$ cat config.mk
export PLATFORM = ihp-sg13g2
export DESIGN_NAME = lcg_stim_sequencer_flat
export DESIGN_NICKNAME = d
export VERILOG_FILES = /design/src/rtl/lcg_stim_sequencer_if.sv /design/src/rtl/lcg_stim_sequencer.sv /design/src/flat_wrapper.sv
export SDC_FILE = /design/constraint.sdc
export NUM_CORES = 2
export LEC_CHECK = 0
export BUFFER_PORTS_ARGS = -buffer_cell sg13g2_buf_2
export CAP_MARGIN = 5
export CORE_UTILIZATION = 45
export DETAILED_ROUTE_END_ITERATION = 10
export PLACE_DENSITY = 0.66
export SYNTH_ARGS = -nofsm -noshare
export SYNTH_HDL_FRONTEND = slang
export SYNTH_SLANG_ARGS = --single-unit
$ cat constraint.sdc
create_clock -name clk -period 18.7 [get_ports clk]
set_input_delay 2.805 -clock clk [delete_from_list [all_inputs] [get_ports clk]]
set_output_delay 2.805 -clock clk [all_outputs]
set_load 0.005 [all_outputs]
$ cat src/rtl/lcg_stim_sequencer_if.sv
// Stimulus vector bus between the LCG sequencer (master) and the DUT-side consumer (slave).
interface lcg_stim_sequencer_if #(
  parameter int IN_W = 264
) ();
  logic [IN_W-1:0] in_flat;
  logic            vec_valid;
  logic            vec_ready;

  modport master (output in_flat, output vec_valid, input vec_ready);
  modport slave  (input in_flat, input vec_valid, output vec_ready);
endinterface

$ cat src/rtl/lcg_stim_sequencer.sv
// On-chip fuzz stimulus scheduler: fills a flat vector one LCG word per cycle and
// hands completed vectors to the consumer over valid/ready, counting them per run.
module lcg_stim_sequencer #(
  parameter int          IN_W     = 264,
  parameter logic [31:0] DEF_SEED = 32'd965067727
) (
  input  logic                        clk,
  input  logic                        rst,
  input  logic                        i_start,
  input  logic                        i_abort,
  input  logic                        i_seed_load,
  input  logic [31:0]                 i_seed_in,
  input  logic [31:0]                 i_num_cycles,
  lcg_stim_sequencer_if.master        o_vec,
  output logic                        o_busy,
  output logic                        o_done,
  output logic [31:0]                 o_vec_count,
  output logic [31:0]                 o_rng_state
);
  localparam int WORDS   = (IN_W + 31) / 32;
  localparam int LAST_LO = 32 * (WORDS - 1);
  localparam int LAST_W  = IN_W - LAST_LO;
  localparam int IDX_W   = (WORDS > 1) ? $clog2(WORDS) : 1;
  localparam logic [IDX_W-1:0] LAST_IDX = IDX_W'(WORDS - 1);

  typedef enum logic [1:0] {IDLE, FILL, PRESENT} state_t;

  state_t            r_state, w_state_nxt;
  logic [31:0]       r_rng, r_total, r_count;
  logic [IDX_W-1:0]  r_idx;
  logic [IN_W-1:0]   r_build, r_flat;
  logic              r_valid, r_done;

  logic [31:0]       w_rng_nxt, w_count_inc;
  logic [IN_W-1:0]   w_build_nxt;
  logic              w_seed_ld, w_run_start, w_step, w_fill_last, w_hs, w_final;

  assign w_rng_nxt   = r_rng * 32'h41C64E6D + 32'h3039;
  assign w_count_inc = r_count + 32'd1;

  // Splice the freshly stepped word into the build image; the top word is truncated.
  always_comb begin
    w_build_nxt = r_build;
    for (int k = 0; k < WORDS - 1; k++)
      if (r_idx == IDX_W'(k)) w_build_nxt[k*32 +: 32] = w_rng_nxt;
    if (r_idx == LAST_IDX) w_build_nxt[IN_W-1:LAST_LO] = w_rng_nxt[LAST_W-1:0];
  end

  always_ff @(posedge clk or posedge rst) begin
    if (rst) r_state <= IDLE;
    else     r_state <= w_state_nxt;
  end

  always_comb begin
    w_state_nxt = r_state;
    w_seed_ld   = 1'b0;
    w_run_start = 1'b0;
    w_step      = 1'b0;
    w_fill_last = 1'b0;
    w_hs        = 1'b0;
    w_final     = 1'b0;
    if (i_abort) begin
      w_state_nxt = IDLE;
    end else begin
      case (r_state)
        IDLE: begin
          if (i_seed_load) begin
            w_seed_ld = 1'b1;
          end else if (i_start) begin
            w_run_start = 1'b1;
            w_state_nxt = FILL;
          end
        end
        FILL: begin
          w_step = 1'b1;
          if (r_idx == LAST_IDX) begin
            w_fill_last = 1'b1;
            w_state_nxt = PRESENT;
          end
        end
        PRESENT: begin
          if (o_vec.vec_ready) begin
            w_hs = 1'b1;
            // A total of zero means num_cycles wrapped: run until aborted.
            if (r_total != 32'd0 && w_count_inc == r_total) begin
              w_final     = 1'b1;
              w_state_nxt = IDLE;
            end else begin
              w_state_nxt = FILL;
            end
          end
        end
        default: w_state_nxt = IDLE;
      endcase
    end
  end

  always_ff @(posedge clk or posedge rst) begin
    if (rst) begin
      r_rng   <= DEF_SEED;
      r_total <= '0;
      r_count <= '0;
      r_idx   <= '0;
      r_build <= '0;
      r_flat  <= '0;
      r_valid <= 1'b0;
      r_done  <= 1'b0;
    end else begin
      r_done <= w_final;
      if (w_seed_ld) r_rng <= i_seed_in;
      if (w_run_start) begin
        r_total <= i_num_cycles + 32'd1;
        r_count <= '0;
        r_idx   <= '0;
      end
      if (w_step) begin
        r_rng   <= w_rng_nxt;
        r_build <= w_build_nxt;
        r_idx   <= (r_idx == LAST_IDX) ? '0 : r_idx + IDX_W'(1);
      end
      if (w_fill_last) begin
        r_flat  <= w_build_nxt;
        r_valid <= 1'b1;
      end
      if (w_hs) begin
        r_valid <= 1'b0;
        if (r_count != 32'hFFFF_FFFF) r_count <= w_count_inc;
      end
      if (i_abort) r_valid <= 1'b0;
    end
  end

  assign o_vec.in_flat   = r_flat;
  assign o_vec.vec_valid = r_valid;
  assign o_busy          = (r_state == FILL) || (r_state == PRESENT);
  assign o_done          = r_done;
  assign o_vec_count     = r_count;
  assign o_rng_state     = r_rng;
endmodule
$ cat src/flat_wrapper.sv
// flat-port wrapper written by rule: the top's interface ports become plain ports
module lcg_stim_sequencer_flat 
#(
  parameter int          IN_W     = 264,
  parameter logic [31:0] DEF_SEED = 32'd965067727
)
  (clk, rst, i_start, i_abort, i_seed_load, i_seed_in, i_num_cycles, o_busy, o_done, o_vec_count, o_rng_state, o_vec_in_flat, o_vec_vec_valid, o_vec_vec_ready);
  lcg_stim_sequencer_if #(.IN_W(IN_W)) o_vec_i ();
  input  logic clk;
  input  logic rst;
  input  logic i_start;
  input  logic i_abort;
  input  logic i_seed_load;
  input  logic [31:0] i_seed_in;
  input  logic [31:0] i_num_cycles;
  output logic o_busy;
  output logic o_done;
  output logic [31:0] o_vec_count;
  output logic [31:0] o_rng_state;
  output wire logic [$bits(o_vec_i.in_flat)-1:0] o_vec_in_flat;
  output wire logic [$bits(o_vec_i.vec_valid)-1:0] o_vec_vec_valid;
  input wire logic [$bits(o_vec_i.vec_ready)-1:0] o_vec_vec_ready;
  assign o_vec_in_flat = o_vec_i.in_flat;
  assign o_vec_vec_valid = o_vec_i.vec_valid;
  assign o_vec_i.vec_ready = o_vec_vec_ready;
  lcg_stim_sequencer #(.IN_W(IN_W), .DEF_SEED(DEF_SEED)) u_core (.clk(clk), .rst(rst), .i_start(i_start), .i_abort(i_abort), .i_seed_load(i_seed_load), .i_seed_in(i_seed_in), .i_num_cycles(i_num_cycles), .o_vec(o_vec_i), .o_busy(o_busy), .o_done(o_done), .o_vec_count(o_vec_count), .o_rng_state(o_rng_state));
endmodule
### Word level (Yosys, flattened, before mapping)

Index checks and enable logic that the tools add are counted.

* $add $sub $neg: 4
* multiply operators: 1
* multiplexer cells: 46
* reductions and logical operators: 9
* equal/unequal tests: 16

Operators with widths (number)
* 2-to-1 mux 32 bit: 13
* adder 32 x 1 -> 32 bit (second input constant): 2
* adder 32 x 14 -> 32 bit (second input constant): 1
* == test 32 bit: 1
* multiplier 32 x 31 -> 32 bit (second input constant): 1
* inequality test 32 bit (second input constant): 1
* nonzero test 32 bit: 1
* 2-to-1 mux 1 bit: 23
* == test 4 x 3 -> 1 bit (second input constant): 4
* 2-to-1 mux 4 bit: 3
* 2-to-1 mux 2 bit: 5
* inequality test 3 bit (second input constant): 3
* == test 4 x 2 -> 1 bit (second input constant): 2
* 2-to-1 mux 8 bit: 1
* one-hot mux 2 bit (3 select lines): 1
* adder 4 x 1 -> 4 bit (second input constant): 1
* == test 4 x 1 -> 1 bit (second input constant): 1
* == test 4 bit (second input constant): 1
* zero test 4 bit: 1
* AND reduction 4 bit: 1
* nonzero test 2 bit: 2
* inequality test 3 x 2 -> 1 bit (second input constant): 1
* nonzero test 3 bit: 1
* == test 2 x 1 -> 1 bit (second input constant): 1
* other kinds (4): 4

* register bits: 632
* logic and storage cells: 85
* bits of input ports: 70

### Depth between registers and ports, before layout

* depth after elaboration: 7
* gate-level depth with buffers: 35
* gate-level depth less buffers: 23

### Least setup slack after synthesis

No wires, ideal clock.

* path type: input port to flip-flop
* start point: in i_num_cycles[0]
* end point: reg u_core.r_total[31]
* library setup time: 0.128 ns
* path buffers: 6
* arrival: 5.730 ns
* stages: 26
* path slack: 12.841 ns
* data required time: 18.572 ns
* path through: buf_1 -> nand3_1 -> nor2_1 -> and3_1 -> buf_1 -> nand3_1 -> nor2_1 -> and3_1 -> buf_1 -> and3_1 -> and2_1 -> buf_1 -> and3_1 -> and2_1 -> buf_1 -> and3_1 -> buf_1 -> nand3_1 -> nor2_1 -> nand3_1 -> nor2_1 -> nand3_1 -> nor2_1 -> nand4_1 -> xor2_1 -> o21ai_1

* longest elaborated chain between the ends: 1

RTL lines
* start, declared: RTL line flat_wrapper.sv:15 `input logic [31:0] i_num_cycles;`
* adder 32 x 1 -> 32 bit: RTL line lcg_stim_sequencer.sv:112 `r_total <= i_num_cycles + 32'd1;`
* end signal, assigned: RTL line lcg_stim_sequencer.sv:112
* end, declared: RTL line lcg_stim_sequencer.sv:29 `logic [31:0] r_rng, r_total, r_count;`

Every way passes these cells.
A chain may end at the register's enable or synchronous reset.

### Worst setup path in the final report

* start point: reg u_core.r_rng[5], in the netlist u_core.o_rng_state[5]
* end point: reg u_core.r_build[127]

* longest elaborated chain between the ends: 3

RTL lines
* start, declared: RTL line lcg_stim_sequencer.sv:29
* start signal, assigned: RTL line lcg_stim_sequencer.sv:110 `if (w_seed_ld) r_rng <= i_seed_in;`
* start signal, assigned: RTL line lcg_stim_sequencer.sv:117 `r_rng <= w_rng_nxt;`
* multiplier 32 x 31 -> 32 bit: RTL line lcg_stim_sequencer.sv:38 `assign w_rng_nxt = r_rng * 32'h41C64E6D + 32'h3039;`
* adder 32 x 14 -> 32 bit: RTL line lcg_stim_sequencer.sv:38
* 2-to-1 mux 32 bit: RTL line lcg_stim_sequencer.sv:45 `if (r_idx == IDX_W'(k)) w_build_nxt[k*32 +: 32] = w_rng_nxt;`
* end signal, assigned: RTL line lcg_stim_sequencer.sv:118 `r_build <= w_build_nxt;`
* end, declared: RTL line lcg_stim_sequencer.sv:31 `logic [IN_W-1:0] r_build, r_flat;`

Every way passes these cells.

==> reports/qor.yml <==
routing:
  vias: 39400
  drt-wirelength-per-cell_microns: 33.8
  dr.pass1.iters: 5
  viasPerCell: 6.66
  drt-initial-drc-count: 2990
  antenna_left: 0
  drc_errors: 0
  wl_microns: 200000
sta:
  period_needed_ns: 5.61
  fin_crit_sh: 0.300
  rsz0062_at_grt: "false"
  tns_ns: 0
  final-setup-viol-count: 0
  slew_violations: 0
  slew_headroom: 0.621
  hold_viol: 0
  tightest_slew_ns: 0.951
  clock_skew_ns: 0.0474
  drv_fanout: 1
  fmax_mhz: 178
worst_hold_path:
  hold_path.class: "reg2reg"
  hold_path_depth: 2
critical_path:
  cp_max_fo: 8
  slowest_stage: "nand3b_1"
  worstPathArrival_ns: 5.82
  worstPathRequired_ns: 18.90
  cp-end-kind: "register"
  path_class: "reg2reg"
  r2r_cells: 28
  cp-start-kind: "register"
  cpPeakStageDelay_ns: 0.33
clock_tree:
  clk_latency_ns: 0.37
  cts_resized: 0
  cts_max_level: 4
  cts_hold_buf: 0
  cts_tree: "done"
  cts_setup_buffers: 0
  cts-root-buf: "buf_16"
  cts_made_buffers: 96
  clock-sinks: 624
  path_clk_slew_ns: 0.03
  clockBufferDepth: 3
yosys:
  synth.distinct_cells: 37
  ys_seq_area_frac: 0.401
  netlist_top_cells_area: "dfrbpq_1 40%, o21ai_1 10%, xnor2_1 7.6%, nand2_1 7.4%, buf_1 4.9%"
  synth_compound_area_frac: 0.189
  syn-mean-instance-area_sq_um: 14.0
  synthXorXnorAreaFrac: 0.0988
  synthSimpleGateAreaFrac: 0.210
  ys.warnings.count: 1
  synth_cells: 5463
  synth_area_sq_mm: 0.0762
  synth_top_area_share: 0.401
  synthFlopType: "dfrbpq_1"
  synth_largest_area_cell: "dfrbpq_1"
  synth_comb_area_leader: "simple AND/OR/NAND/NOR gates"
  synthMuxAreaShare: 0.0217
  synth-seq-cells: 624
  postSynthNetCount: 5533
layout:
  n_fill_cell: 9875
  most-common-layout-cells: "837 x o21ai_1, 779 x nand2_1, 624 x dfrbpq_1"
  layout.nets: 5984
  area_growth_pct: 9.28
  insertedDiodeCount: 0
  drive_gt1_frac: 0.0864
  final_common_cell: "o21ai_1"
global_route:
  grt_start_max_net_pins: 17
  grt.total_usage: 0.125
  grt_overflow: 0
  antenna_found_initial: 0
  grt_pass1_vias: 38400
  grt_pass1_wl_microns: 292000
floorplan:
  pin_count: 401
  die_y_microns: 447
  die-area_sq_mm: 0.199
  start_util: 0.455
  rows: 108
  coreArea_sq_mm: 0.168
  tap_cells: 0
  dieWidth_microns: 447
status:
  failed_checks: "max-fanout violations"
  run_status: "finished with violations"
placed_design:
  dp_hpwl_microns: 162000
  io_buffers: 400
  gp_congestion: 0.581
job:
  maxCapViolations: 0
synth_stat cells (22+ instances only):
library cell	count
xnor2_1	401
nor4_1	33
or3_1	22
nand2b_1	92
and3_1	40
or2_1	53
nand2_1	779
mux2_1	91
nor2_1	506
o21ai_1	837
nand3_1	122
nor2b_1	82
and2_1	83
nand4_1	30
a21oi_1	402
inv_1	140
buf_2	79
buf_1	515
a21o_1	69
dfrbpq_1	624
xor2_1	118
a22oi_1	101
buf_4	24
nor3_1	70
a221oi_1	79
sequential cells by signal (all words and copies together) (netlist names):
register	cells
u_core.o_vec.in_flat	264
u_core.o_vec.vec_valid	1
u_core.o_done	1
u_core.r_idx	4
u_core.r_total	32
u_core.o_vec_count	32
u_core.r_state	2
u_core.o_rng_state	32
u_core.r_build	256
through the flow:
| step | instances | area [sq um] | util | setup WS (ns) | hold WS [ns] |
|---|---|---|---|---|---|
| 2_1_floorplan | 5463 | 76200 | - | 5.22 | 0.262 |
| 3_3_place_gp | 5816 | 78900 | 0.470 | 12.78 | 0.271 |
| 3_5_place_dp | 5816 | 78900 | 0.470 | 12.77 | 0.275 |
| 4_1_cts | 5916 | 83300 | 0.497 | 13.14 | 0.257 |
| 5_1_grt | 5916 | 83300 | 0.497 | 12.52 | 0.233 |
| 6_report | 5916 | 83300 | 0.497 | 13.09 | 0.280 |
final cells by class:
class / count / area (sq um) / area share
Clock inverter: 2 / 10.9 / 0.000131
Clock buffer: 98 / 4450 / 0.0534
Inverter: 140 / 762 / 0.00915
Timing Repair Buffer: 991 / 7920 / 0.0950
Multi-Input combinational cell: 4061 / 39600 / 0.475
Sequential cell: 624 / 30600 / 0.367
cell families after synthesis:
logic type	after synthesis
xor+xnor	519
mux	91
compound gates	1491
flops	624
simple gates	1960
buf+inv	778
final timing paths:
kind | endpoint | start | slack, ns
setup / recovery | u_core.r_build[127]$_DFFE_PP0P_ | u_core.o_rng_state[5]$_DFFE_PP0P_ | 13.09
min in group asynchronous | u_core.o_vec.in_flat[186]$_DFFE_PP0P_ | rst | 2.68
hold reg to reg | u_core.r_build[204]$_DFFE_PP0P_ | u_core.r_build[204]$_DFFE_PP0P_ | 0.28
setup reg to reg | u_core.r_build[127]$_DFFE_PP0P_ | u_core.o_rng_state[5]$_DFFE_PP0P_ | 13.09
max in group asynchronous | u_core.r_build[108]$_DFFE_PP0P_ | rst | 13.80
hold / removal | u_core.r_build[204]$_DFFE_PP0P_ | u_core.r_build[204]$_DFFE_PP0P_ | 0.28
critical path, delay by kind of cell (launching register included):
family	cells	cell delay (ns)
buffers and inverters	5	1.06
AOI/OAI and AO/OA	12	2.03
DFF	1	0.29
xor gates and xnor gates	7	1.23
and+or+nand+nor	4	0.87
routing by layer:
metal / wire length, microns / part of all wire / global-route usage / up-vias
Metal5: 1050 / 0.0053 / 0.00143 / -
Metal1: - / - / - / 19600
Metal4: 11900 / 0.060 / 0.00688 / 50
Metal3: 93900 / 0.47 / 0.214 / 1377
Metal2: 92800 / 0.46 / 0.285 / 18400
Power is not shown: default switching activity piles up to over one toggle a cycle in this logic, so the estimate is an artifact.
